## config.mk

```make
export PLATFORM = ihp-sg13g2
export DESIGN_NAME = sample_output_serializer
export DESIGN_NICKNAME = d
export VERILOG_FILES = /design/src/rtl/sample_output_serializer.sv
export SDC_FILE = /design/constraint.sdc
export NUM_CORES = 1
export LEC_CHECK = 0
export BUFFER_PORTS_ARGS = -buffer_cell sg13g2_buf_2
export CAP_MARGIN = 20
export CORE_MARGIN = 30
export CORE_UTILIZATION = 35
export DETAILED_ROUTE_END_ITERATION = 10
export PLACE_DENSITY = 0.48
export SLEW_MARGIN = 20
export SYNTH_ARGS = -nofsm -noshare
export SYNTH_HDL_FRONTEND = slang
export SYNTH_SLANG_ARGS = --single-unit
```

## constraint.sdc

```tcl
create_clock -name i_Clock -period 1.5 [get_ports i_Clock]
set_clock_uncertainty 0.1 [all_clocks]
set_input_delay 0.3 -clock i_Clock [delete_from_list [all_inputs] [get_ports i_Clock]]
set_output_delay 0.3 -clock i_Clock [all_outputs]
set_load 0.005 [all_outputs]
```

## src/rtl/sample_output_serializer.sv

```systemverilog
// Sample output serializer: buffers mono samples in a small FIFO and sends
// each one to a stereo DAC as a left-justified frame. The same sample goes
// to both the left and the right slot.
module sample_output_serializer #(
  parameter int FIFO_DEPTH = 8,
  parameter int BCLK_DIV   = 4
) (
  input  logic                          i_Clock,
  input  logic                          i_Reset_n,
  input  logic                          i_SampleReady,
  input  logic [15:0]                   i_Sample,
  input  logic                          i_ClearStatus,
  output logic                          o_BitClock,
  output logic                          o_LRClock,
  output logic                          o_SerialData,
  output logic [$clog2(FIFO_DEPTH):0]   o_FifoLevel,
  output logic                          o_Overflow,
  output logic                          o_Underflow
);

  localparam int PTR_W = $clog2(FIFO_DEPTH);
  localparam int LVL_W = PTR_W + 1;
  localparam int DIV_W = (BCLK_DIV > 1) ? $clog2(BCLK_DIV) : 1;

  logic [DIV_W-1:0] div_cnt;
  logic [4:0]       bit_idx;
  logic [4:0]       bit_idx_next;
  // Bits still to be sent after the one currently on o_SerialData; together
  // with o_SerialData this forms the 32-bit frame shift register.
  logic [30:0]      shift_rest;

  logic [15:0]      fifo_mem [FIFO_DEPTH];
  logic [PTR_W-1:0] wr_ptr;
  logic [PTR_W-1:0] rd_ptr;
  logic [15:0]      head_sample;

  logic div_tc;
  logic fall_evt;
  logic frame_load;
  logic fifo_empty;
  logic fifo_full;
  logic do_pop;
  logic do_push;
  logic drop_evt;
  logic starve_evt;

  assign div_tc       = (div_cnt == DIV_W'(BCLK_DIV - 1));
  assign fall_evt     = div_tc & o_BitClock;
  assign bit_idx_next = bit_idx + 5'd1;
  assign frame_load   = fall_evt & (bit_idx == 5'd31);

  assign fifo_empty   = (o_FifoLevel == '0);
  assign fifo_full    = (o_FifoLevel == LVL_W'(FIFO_DEPTH));
  assign head_sample  = fifo_mem[rd_ptr];

  // A full FIFO still accepts a push when the same cycle pops the head.
  assign do_pop       = frame_load & ~fifo_empty;
  assign do_push      = i_SampleReady & (~fifo_full | do_pop);
  assign drop_evt     = i_SampleReady & fifo_full & ~do_pop;
  assign starve_evt   = frame_load & fifo_empty;

  // Bit-clock divider: toggle the bit clock each time the counter wraps.
  always_ff @(posedge i_Clock or negedge i_Reset_n) begin
    if (!i_Reset_n) begin
      div_cnt    <= '0;
      o_BitClock <= 1'b0;
    end else if (div_tc) begin
      div_cnt    <= '0;
      o_BitClock <= ~o_BitClock;
    end else begin
      div_cnt    <= div_cnt + DIV_W'(1);
    end
  end

  // Serial side: advance bit index, LR clock and data on each falling edge.
  always_ff @(posedge i_Clock or negedge i_Reset_n) begin
    if (!i_Reset_n) begin
      bit_idx      <= 5'd31;
      o_LRClock    <= 1'b0;
      o_SerialData <= 1'b0;
      shift_rest   <= '0;
    end else if (fall_evt) begin
      bit_idx   <= bit_idx_next;
      o_LRClock <= bit_idx_next[4];
      if (frame_load) begin
        if (!fifo_empty) begin
          o_SerialData <= head_sample[15];
          shift_rest   <= {head_sample[14:0], head_sample};
        end else begin
          o_SerialData <= 1'b0;
          shift_rest   <= '0;
        end
      end else begin
        o_SerialData <= shift_rest[30];
        shift_rest   <= {shift_rest[29:0], 1'b0};
      end
    end
  end

  // FIFO storage: write the incoming sample at the tail.
  always_ff @(posedge i_Clock) begin
    if (do_push) begin
      fifo_mem[wr_ptr] <= i_Sample;
    end
  end

  // FIFO pointers and occupancy; drops and starves leave them untouched.
  always_ff @(posedge i_Clock or negedge i_Reset_n) begin
    if (!i_Reset_n) begin
      wr_ptr      <= '0;
      rd_ptr      <= '0;
      o_FifoLevel <= '0;
    end else begin
      if (do_push) begin
        wr_ptr <= wr_ptr + PTR_W'(1);
      end
      if (do_pop) begin
        rd_ptr <= rd_ptr + PTR_W'(1);
      end
      case ({do_push, do_pop})
        2'b10:   o_FifoLevel <= o_FifoLevel + LVL_W'(1);
        2'b01:   o_FifoLevel <= o_FifoLevel - LVL_W'(1);
        default: o_FifoLevel <= o_FifoLevel;
      endcase
    end
  end

  // Sticky status flags; a new event outranks a simultaneous clear.
  always_ff @(posedge i_Clock or negedge i_Reset_n) begin
    if (!i_Reset_n) begin
      o_Overflow  <= 1'b0;
      o_Underflow <= 1'b0;
    end else begin
      if (drop_evt) begin
        o_Overflow <= 1'b1;
      end else if (i_ClearStatus) begin
        o_Overflow <= 1'b0;
      end
      if (starve_evt) begin
        o_Underflow <= 1'b1;
      end else if (i_ClearStatus) begin
        o_Underflow <= 1'b0;
      end
    end
  end

endmodule

```

## ihp-sg13g2_excerpts/config.mk

```make
# Excerpt of ihp-sg13g2/config.mk
# A value set with ?= is a default, which the design's own settings replace.
export DONT_USE_CELLS += \
sg13g2_lgcp_1 \
sg13g2_sighold \
sg13g2_slgcp_1 \
sg13g2_dfrbp_2
export IO_PLACER_V ?= Metal2
export IO_PLACER_H ?= Metal3
export CORE_MARGIN ?= 17.5
export PLACE_DENSITY ?= 0.65
export MIN_ROUTING_LAYER    ?= Metal2
export MAX_ROUTING_LAYER    ?= Metal5
```

## ihp-sg13g2_excerpts/tech.lef

```lef
# Excerpt of ihp-sg13g2/lef/sg13g2_tech.lef
LAYER Metal1
  TYPE ROUTING ;
  DIRECTION HORIZONTAL ;
  PITCH 0.42 ;
  WIDTH 0.16 ;
END Metal1
LAYER Metal2
  TYPE ROUTING ;
  DIRECTION VERTICAL ;
  PITCH 0.48 ;
  WIDTH 0.20 ;
END Metal2
LAYER Metal3
  TYPE ROUTING ;
  DIRECTION HORIZONTAL ;
  PITCH 0.42 ;
  WIDTH 0.20 ;
END Metal3
LAYER Metal4
  TYPE ROUTING ;
  DIRECTION VERTICAL ;
  PITCH 0.48 ;
  WIDTH 0.20 ;
END Metal4
LAYER Metal5
  TYPE ROUTING ;
  DIRECTION HORIZONTAL ;
  PITCH 0.42 ;
  WIDTH 0.20 ;
END Metal5
# Excerpt of ihp-sg13g2/lef/sg13g2_stdcell.lef
SITE CoreSite
  CLASS CORE ;
  SIZE 0.48 BY 3.78 ;
END CoreSite
```

## ihp-sg13g2_excerpts/setRC.tcl

```tcl
# Excerpt of ihp-sg13g2/setRC.tcl
# Resistance in kohm and capacitance in pF, per um of wire. Final timing uses extracted values instead.
set_layer_rc -layer Metal2 -resistance 2.53519E-03 -capacitance 1.69121E-04
set_layer_rc -layer Metal3 -resistance 1.54329E-03 -capacitance 1.82832E-04
set_layer_rc -layer Metal4 -resistance 6.31424E-04 -capacitance 1.66454E-04
set_layer_rc -layer Metal5 -resistance 6.84051E-04 -capacitance 8.57431E-05
set_wire_rc -signal -resistance 2.07259E-03 -capacitance 1.73072E-04
set_wire_rc -clock -resistance 2.48603E-03 -capacitance 1.44812E-04
```

## ihp-sg13g2_excerpts/cells.lib

```liberty
/* Excerpt of the cell library that the flow read, with its values unchanged. It holds, for a
   selection of cell families, the type with the most total area after synthesis. Some cells of the
   worst setup path after synthesis are included. Some of that path's arcs have their delay table,
   with only the index points near the path's slews and loads. Of an arc's conditions, only those
   that set its delay on the path are kept. The other tables are samples, cut to their first index
   points. Other cells, attributes and tables are omitted. */
/* ihp-sg13g2/lib/sg13g2_stdcell_typ_1p20V_25C.lib */
library (sg13g2_stdcell_typ_1p20V_25C) {
  delay_model : table_lookup;
  capacitive_load_unit (1,pf);
  leakage_power_unit : "1pW";
  time_unit : "1ns";
  voltage_unit : "1V";
  nom_temperature : 25;
  nom_voltage : 1.2;
  operating_conditions (sg13g2_stdcell_typ_1p20V_25C) {
    process : 1;
    temperature : 25;
    voltage : 1.2;
  }
  lu_table_template (TIMING_DELAY_7x7ds1) {
    variable_1 : input_net_transition;
    variable_2 : total_output_net_capacitance;
  }
  power_lut_template (passive_POWER_7x1ds1) {
    variable_1 : input_transition_time;
  }
  cell (sg13g2_buf_16) {
    area : 45.36;
    cell_leakage_power : 1385.39;
    pin (X) {
      direction : "output";
      function : "A";
    }
    pin (A) {
      direction : "input";
      capacitance : 0.0170499;
      rise_capacitance : 0.0173358;
      fall_capacitance : 0.016764;
    }
  }
  cell (sg13g2_buf_8) {
    area : 23.5872;
    pin (X) {
      direction : "output";
      function : "A";
      timing () {
        related_pin : "A";
        timing_sense : positive_unate;
        timing_type : combinational;
        cell_fall (TIMING_DELAY_7x7ds1) {
          index_1 ("0.0186, 0.0966, 0.174");
          index_2 ("0.001, 0.1872");
          values ( \
            "0.0630408, 0.128584", \
            "0.100198, 0.166951", \
            "0.124937, 0.193854" \
          );
        }
      }
    }
    pin (A) {
      direction : "input";
      capacitance : 0.00856578;
      rise_capacitance : 0.00870885;
      fall_capacitance : 0.00842272;
    }
  }
  cell (sg13g2_dfrbpq_1) {
    area : 48.9888;
    cell_leakage_power : 510.516;
    pin (Q) {
      direction : "output";
      function : "IQ";
      timing () {
        related_pin : "CLK";
        timing_sense : non_unate;
        timing_type : rising_edge;
        cell_fall (TIMING_DELAY_7x7ds1) {
          index_1 ("0.0186, 0.0966");
          index_2 ("0.001, 0.0234, 0.039");
          values ( \
            "0.154285, 0.209118, 0.243731", \
            "0.191894, 0.246853, 0.281603" \
          );
        }
      }
    }
    pin (CLK) {
      direction : "input";
      capacitance : 0.00276968;
      rise_capacitance : 0.00296935;
      fall_capacitance : 0.00253673;
      internal_power () {
        rise_power (passive_POWER_7x1ds1) {
          index_1 ("0.0186, 0.0966");
          values ( \
            "0.0110468, 0.0106605" \
          );
        }
      }
    }
    pin (D) {
      direction : "input";
      capacitance : 0.00141962;
      rise_capacitance : 0.00140953;
      fall_capacitance : 0.00142972;
    }
    pin (RESET_B) {
      direction : "input";
      capacitance : 0.00508666;
      rise_capacitance : 0.00509659;
      fall_capacitance : 0.00507838;
    }
    ff (IQ,IQN) {
      clear : "RESET_B'";
      clocked_on : "CLK";
      next_state : "D";
    }
  }
  cell (sg13g2_mux2_1) {
    area : 18.144;
    cell_leakage_power : 246.339;
    pin (X) {
      direction : "output";
      function : "(!S*A0)+(S*A1)";
      timing () {
        related_pin : "S";
        timing_sense : negative_unate;
        timing_type : combinational;
        when : "(A0 * !A1)";
        cell_rise (TIMING_DELAY_7x7ds1) {
          index_1 ("0.0186, 0.0966");
          index_2 ("0.001, 0.0234");
          values ( \
            "0.115562, 0.184804", \
            "0.148863, 0.218209" \
          );
        }
      }
    }
    pin (A0) {
      direction : "input";
      capacitance : 0.00278055;
      rise_capacitance : 0.00282301;
      fall_capacitance : 0.00273808;
    }
    pin (A1) {
      direction : "input";
      capacitance : 0.00288461;
      rise_capacitance : 0.0029269;
      fall_capacitance : 0.00284232;
    }
    pin (S) {
      direction : "input";
      capacitance : 0.00505031;
      rise_capacitance : 0.00509659;
      fall_capacitance : 0.00500403;
    }
  }
  cell (sg13g2_nor3_2) {
    area : 16.3296;
    pin (Y) {
      direction : "output";
      function : "!(A+B+C)";
      timing () {
        related_pin : "C";
        timing_sense : negative_unate;
        timing_type : combinational;
        cell_rise (TIMING_DELAY_7x7ds1) {
          index_1 ("0.0186, 0.0966");
          index_2 ("0.001, 0.0468, 0.078");
          values ( \
            "0.0462979, 0.253526, 0.390759", \
            "0.0695274, 0.282839, 0.420789" \
          );
        }
      }
    }
    pin (A) {
      direction : "input";
      capacitance : 0.00575969;
      rise_capacitance : 0.00569391;
      fall_capacitance : 0.00582547;
    }
    pin (B) {
      direction : "input";
      capacitance : 0.0057518;
      rise_capacitance : 0.00575015;
      fall_capacitance : 0.00575344;
    }
    pin (C) {
      direction : "input";
      capacitance : 0.00557185;
      rise_capacitance : 0.00574315;
      fall_capacitance : 0.00540054;
    }
  }
  cell (sg13g2_o21ai_1) {
    area : 9.072;
    pin (Y) {
      direction : "output";
      function : "!((A1+A2)*B1)";
      timing () {
        related_pin : "A1";
        timing_sense : negative_unate;
        timing_type : combinational;
        cell_fall (TIMING_DELAY_7x7ds1) {
          index_1 ("0.0186, 0.0966, 0.174");
          index_2 ("0.001, 0.0234");
          values ( \
            "0.0463427, 0.141384", \
            "0.0732122, 0.176555", \
            "0.089886, 0.206298" \
          );
        }
      }
    }
    pin (A1) {
      direction : "input";
      capacitance : 0.00337155;
      rise_capacitance : 0.00346418;
      fall_capacitance : 0.00327892;
    }
    pin (A2) {
      direction : "input";
      capacitance : 0.0033406;
      rise_capacitance : 0.00352754;
      fall_capacitance : 0.00315366;
    }
    pin (B1) {
      direction : "input";
      capacitance : 0.00320963;
      rise_capacitance : 0.00329962;
      fall_capacitance : 0.00311964;
    }
  }
  cell (sg13g2_or4_1) {
    area : 14.5152;
    pin (X) {
      direction : "output";
      function : "(A+B+C+D)";
      timing () {
        related_pin : "A";
        timing_sense : positive_unate;
        timing_type : combinational;
        cell_fall (TIMING_DELAY_7x7ds1) {
          index_1 ("0.0186, 0.0966, 0.174");
          index_2 ("0.001, 0.0234");
          values ( \
            "0.186325, 0.273292", \
            "0.21251, 0.299456", \
            "0.231399, 0.318971" \
          );
        }
      }
    }
    pin (A) {
      direction : "input";
      capacitance : 0.00258785;
      rise_capacitance : 0.00260102;
      fall_capacitance : 0.00257468;
    }
    pin (B) {
      direction : "input";
      capacitance : 0.00249715;
      rise_capacitance : 0.00253225;
      fall_capacitance : 0.00246206;
    }
    pin (C) {
      direction : "input";
      capacitance : 0.00246439;
      rise_capacitance : 0.00251537;
      fall_capacitance : 0.00241342;
    }
    pin (D) {
      direction : "input";
      capacitance : 0.00238229;
      rise_capacitance : 0.00248657;
      fall_capacitance : 0.00227801;
    }
  }
}
```

* Word level (Yosys, flattened, before mapping)
Memory sizes are Yosys's and may differ from the RTL's.
Cells that the tools add are included.
** Cells by class
- Multipliers :: 0
- Shifts and indexed selects :: 0
- Multiplexer cells :: 11
- Equal/unequal tests :: 5
- Reductions and logical operators :: 4
- Add/subtract/negate cells :: 6
- Divide/modulo/power cells :: 0
- Order comparisons :: 0
- Bitwise operators :: 12
** Operators by type and width (number)
- 31-bit two-way mux :: 2
- 4-bit case mux with 2 select lines :: 1
- 1-bit bitwise AND :: 7
- 1-bit two-way mux :: 7
- 3-bit by 1-bit adder with 3-bit output (second input constant) :: 2
- 2-bit nonzero test :: 3
- 5-bit by 1-bit adder with 5-bit output (second input constant) :: 1
- 5-bit == test (second input constant) :: 1
- 4-bit by 1-bit adder with 4-bit output (second input constant) :: 1
- 2-bit == test (second input constant) :: 2
- 4-bit == test (second input constant) :: 1
- 4-bit zero test :: 1
- 1-bit NOT :: 4
- 4-bit by 1-bit subtractor with 4-bit output (second input constant) :: 1
- 2-bit by 1-bit adder with 2-bit output (second input constant) :: 1
- 2-bit by 1-bit == test with 1-bit output (second input constant) :: 1
- 2-bit two-way mux :: 1
- 1-bit OR :: 1
** Storage, ports and cells
- Logic and storage cells :: 50
- Bits in read-only memories :: 0
- Bits in latches :: 0
- Output and inout bits :: 9
- Bits in registers :: 53
- RAM bits :: 128
- Memories :: 1
- Input port bits :: 20
** Memories
- fifo_mem :: words 8, bits a word 16, rd ports 1, clocked after memory_dff 0, write ports 1, line 32 : logic [15:0] fifo_mem [FIFO_DEPTH];

* Logic depth before layout (Yosys ltp)
- Depth after elaboration :: 8
- Gate-level depth with buffers :: 8
- Depth with buffers taken out :: 4

* Worst setup path after synthesis
Ideal clock, no wire load.
- Kind :: register to register
- Start :: register bit_idx[0]
- End :: memory fifo_mem[1][0]
- Setup time :: 0.118 ns
- Cell stages (with the launch flop) :: 9
- Slack :: 0.207 ns
- Data arrival time :: 1.076 ns
- Clock period less this slack :: 1.293 ns
- Cell sequence :: dfrbpq_1 > or4_1 > buf_4 > nor3_2 > buf_8 > o21ai_1 > buf_8 > buf_16 > mux2_1
** On the way
- Longest elaborated chain between the ends :: 7
** RTL lines
- start, declared :: line 26 : logic [4:0] bit_idx;
- start signal, assigned :: line 83 : bit_idx <= bit_idx_next;
- 5-bit == test :: line 50 : assign frame_load = fall_evt & (bit_idx == 5'd31);
- 1-bit bitwise AND :: line 50
- 1-bit bitwise AND :: line 57 : assign do_pop = frame_load & ~fifo_empty;
- 1-bit OR :: line 58 : assign do_push = i_SampleReady & (~fifo_full | do_pop);
- 1-bit bitwise AND :: line 58
- 1-bit two-way mux :: line 102 : if (do_push) begin
- 1-bit two-way mux (implied by the code) :: line 103 : fifo_mem[wr_ptr] <= i_Sample;
- end, declared :: line 32
Every way passes these cells.

* Worst setup path in the final report
- Start :: register bit_idx[1]
- End :: memory fifo_mem[3][14]
The elaborated chain is that of the path after synthesis.

* The excerpt's cells in the synthesized netlist
** Instances and area
- dfrbpq_1 :: number 181, area of all instances 8867.0 µm²
- mux2_1 :: number 144, area of all instances 2612.7 µm²
- buf_16 :: number 8, area of all instances 362.9 µm²
- buf_8 :: number 10, area of all instances 235.9 µm²
- o21ai_1 :: number 15, area of all instances 136.1 µm²
- nor3_2 :: number 3, area of all instances 49.0 µm²
- or4_1 :: number 1, area of all instances 14.5 µm²
- types not in the excerpt (25) :: number 264, area of all instances 3455.2 µm²
- total :: number 626, area of all instances 15733.2 µm²

* Worst setup path after synthesis, arc by arc
Ideal clock, no wire load.
** Start of the path
- Kind :: register to register
- Clock arrival at the launching flip-flop :: 0.0000 ns
** Arcs
- dfrbpq_1 :: arc CLK to Q, edge in and out rise to fall, input transition 0.0000 ns, fanout 5, output load 0.0203 pF, arc delay 0.1926 ns, arrival at the output 0.1926 ns
- or4_1 :: arc A to X, edge in and out fall to fall, input transition 0.0699 ns, fanout 1, output load 0.0036 pF, arc delay 0.2134 ns, arrival at the output 0.4060 ns
- buf_4 :: arc A to X, edge in and out fall to fall, input transition 0.0439 ns, fanout 4, output load 0.0200 pF, arc delay 0.0878 ns, arrival at the output 0.4938 ns
- nor3_2 :: arc C to Y, edge in and out fall to rise, input transition 0.0310 ns, fanout 1, output load 0.0087 pF, arc delay 0.0850 ns, arrival at the output 0.5788 ns
- buf_8 :: arc A to X, edge in and out rise to rise, input transition 0.0932 ns, fanout 10, output load 0.0415 pF, arc delay 0.1081 ns, arrival at the output 0.6869 ns
- o21ai_1 :: arc A1 to Y, edge in and out rise to fall, input transition 0.0370 ns, fanout 1, output load 0.0084 pF, arc delay 0.0848 ns, arrival at the output 0.7717 ns
- buf_8 :: arc A to X, edge in and out fall to fall, input transition 0.0716 ns, fanout 7, output load 0.0468 pF, arc delay 0.1046 ns, arrival at the output 0.8763 ns
- buf_16 :: arc A to X, edge in and out fall to fall, input transition 0.0345 ns, fanout 10, output load 0.0500 pF, arc delay 0.0794 ns, arrival at the output 0.9558 ns
- mux2_1 :: arc S to X, edge in and out fall to rise, input transition 0.0258 ns, fanout 1, output load 0.0014 pF, arc delay 0.1199 ns, arrival at the output 1.0756 ns
** At the end point
- Data arrival time :: 1.0756 ns
- Required time :: 1.2822 ns
- Slack :: 0.2065 ns

==> results.json <==
{
  "setup_violations": 0,
  "seq_area_mm2": 0.00887,
  "first_iter_violations": 178,
  "drt_wl_total_um": 27300,
  "max_freq_mhz": 720,
  "num_vias": 5317,
  "syn-instance-count": 626,
  "muxShareOfSynthArea_pct": 24.9,
  "clk_path_buf_depth": 3,
  "yosysUniqueCellTypes": 32,
  "maxSlewHeadroom_pct": 90.2,
  "avgSynthCellArea_um2": 25.1,
  "power-per-cell-area_mw_per_mm2": 966,
  "io_pins": 29,
  "critPathSlowestCell": "or4_1",
  "r2r_slack_ns": 0.11,
  "rr_worst_depth": 8,
  "worstPathRequired_ns": 1.66,
  "crit_cells": 8,
  "vdd_ir_drop_max_mv": 15.5,
  "cts_tree": "done",
  "drt_pre_antenna_iters": 7,
  "area_growth_syn_to_layout_pct": 18.7,
  "final_nets": 899,
  "syn-cell-area_mm2": 0.0157,
  "worstPathCellList": "or4_1, nor3_2, buf_8, buf_8, o21ai_1, buf_1, buf_8, mux2_1",
  "grt_pass1_wl_um": 41800,
  "drtAntennaViolNets": 0,
  "tightest_slew_ns": 0.247,
  "core_mm2": 0.0448,
  "start_util_pct": 35.1,
  "grt_pass1_vias": 5812,
  "finalHoldViolations": 0,
  "routed-wl-metal4_um": 298,
  "critical_path.endpoint": "fifo_mem[3][14]",
  "detail_route.wl_per_cell_um": 30.8,
  "clk_pin_slew_ns": 0.03,
  "grt_use_total_pct": 4.98,
  "die_w_um": 272,
  "fin_crit_ns": 1.39,
  "hp-class": "primary input to flop",
  "grt-ovfl-total": 0,
  "start_kind": "flop",
  "finalPower_mw": 18.0,
  "final_common_cell": "dfrbpq_1",
  "htreeDepth": 5,
  "hpwl_um": 20100,
  "gp_congestion": 0.479,
  "dieArea_mm2": 0.0740,
  "cp-startpoint": "bit_idx[1]",
  "clock_sink_count": 181,
  "drv_fanout": 1,
  "finalMaxSlewViolations": 0,
  "crit_top_cell": "buf_8",
  "metal2Wirelength_um": 14600,
  "rsz0062_at_grt": "true",
  "n_antenna_cell": 0,
  "drive_gt1_share_pct": 15.9,
  "r2r-start": "bit_idx[1]",
  "cp_max_fo": 8,
  "mostFrequentLayoutCells": "dfrbpq_1, mux2_1, tiehi",
  "r2r_end": "fifo_mem[3][14]",
  "synth_compound_area_share_pct": 5.33,
  "cts_buffers": 49,
  "synth_comb_area_leader": "multiplexers",
  "chipHeight_um": 272,
  "tap_cells": 0,
  "outcome": "complete, but fails checks",
  "worstPathArrival_ns": 1.55,
  "worstSetupPathType": "flop to flop",
  "crit_path_max_incr_delay_ns": 0.23,
  "metal3WireLength_um": 12400,
  "critPathBufInv": 4,
  "multi_input_area_mm2": 0.00557,
  "p_leak_nw": 1770,
  "violations": "fanout limit",
  "final.period_utilization_pct": 92.6,
  "yosysSeqAreaShare_pct": 56.4,
  "grt_max_degree": 17,
  "drc": 0,
  "ys_ff_latch": 181,
  "cap_violations": 0,
  "io_buffer_count": 28,
  "via_per_inst": 5.99,
  "insertion_delay_ns": 0.38,
  "end_kind": "flop",
  "cts_root_buf": "buf_8",
  "yosys.area_share.simple_pct": 3.89,
  "fillCellCount": 2615,
  "synth_xor_area_share_pct": 1.29,
  "fin_setup_tns_ns": 0,
  "yosys_warnings": 1,
  "antenna_found_initial": 0,
  "row_count": 56,
  "critPathTopFamily": "buffers and inverters"
}
[worst min-delay path, cell delays in order]
cell and delay, ns:
buf_2 0.09, a21oi_1 0.05, a221oi_1 0.04
[logic make-up (layout without fill, tap and decap cells)]
| group | count (synthesis) | after routing |
|---|---|---|
| AO/OA/AOI/OAI | 85 | 85 |
| multiplexers | 180 | 180 |
| buffers and inverters | 100 | 235 |
| other | 1 | 128 |
| AND/OR/NAND/NOR | 65 | 65 |
| XOR/XNOR | 14 | 14 |
| flip-flops | 181 | 181 |
[metrics by stage]
stage | hold WS, ns | area [um^2] | instances | util, % | setup WS [ns]
global placement | 0.180 | 16800 | 809 | 37.4 | -0.0325
finish | 0.0481 | 18700 | 888 | 41.7 | 0.111
CTS | 0.0164 | 18400 | 875 | 41.1 | 0.0160
detailed placement | 0.186 | 16800 | 809 | 37.4 | -0.0863
floorplan | 0.168 | 16700 | 753 | - | 0.207
global route | 0.00952 | 18700 | 888 | 41.7 | -0.00664
[cell usage after synthesis]
cell      number  area share, %
xor2_1         5           0.46
tiehi          1          0.046
mux2_1       144             17
a221oi_1       1          0.092
nand2_1       24            1.1
nor4_1         1          0.069
a22oi_1       33            2.3
and2_1         3           0.17
buf_8         10            1.5
buf_4         22            2.0
mux4_1        32            7.7
nand3_1        3           0.17
a21oi_1       35            2.0
o21ai_1       15           0.86
buf_1         21           0.97
nand4_1        2           0.14
buf_2          3           0.17
or4_1          1          0.092
inv_1         36            1.2
xnor2_1        9           0.83
nor4_2         3           0.42
nand2b_1       6           0.35
nor2b_1        2           0.12
and3_1         2           0.16
or3_1          1          0.081
dfrbpq_1     181             56
buf_16         8            2.3
mux2_2         4           0.51
nor3_1         5           0.29
nor3_2         3           0.31
a21o_1         1          0.081
nor2_1         9           0.42
[state kept, by name, indices dropped and copies added, names as in the netlist]
register and flops:
bit_idx 5, div_cnt 2, fifo_mem 128, o_BitClock 1, o_FifoLevel 4, o_LRClock 1, o_Overflow 1, o_SerialData 1
o_Underflow 1, rd_ptr 3, shift_rest 31, wr_ptr 3
[cell type report]
cell class              count  area share, %
inverters                  36           1.05
flip-flops and latches    181           47.5
clock buffers              49           8.05
clock inverters            11          0.321
multi-input cells         344           29.8
repair buffers            139           8.30
tie cells                 128           4.97
[metal layers]
| metal | track usage, % | vias up | part of all wire (%) |
|---|---|---|---|
| Metal4 | 0.0527 | 2 | 1.1 |
| Metal1 | - | 2801 | - |
| Metal3 | 8.35 | 56 | 45 |
| Metal2 | 11.9 | 2458 | 54 |
| Metal5 | 0 | - | 0.026 |
[power breakdown]
part / switching, mW / internal (mW)
combinational: 1.09 / 2.02
clock: 1.54 / 3.19
sequential: 0.768 / 9.45
total: 3.39 / 14.7
[worst min-delay path by stage]
| stage | start | endpoint | slack (ns) | cells after the start |
|---|---|---|---|---|
| 2_1_floorplan | div_cnt[1] | div_cnt[1] | 0.17 | 1 |
| 3_3_place_gp | div_cnt[1] | div_cnt[1] | 0.18 | 1 |
| 3_5_place_dp | o_LRClock | o_LRClock | 0.19 | 2 |
| 4_1_cts | i_SampleReady | o_FifoLevel[3] | 0.02 | 3 |
| 5_1_grt | i_Sample[11] | fifo_mem[1][11] | 0.01 | 2 |
| 6_report | i_SampleReady | o_FifoLevel[3] | 0.05 | 3 |
[repair_timing]
item | in CTS | in global routing
hold buffers | 1 | 0
pin swaps | 2 | 7
setup buffers | 5 | 13
setup endpoints to repair | 12 | 131
gates resized for setup | 2 | 20
hold endpoints to repair | 1 | 0
No activity file was read; power rests on OpenSTA's default activity.
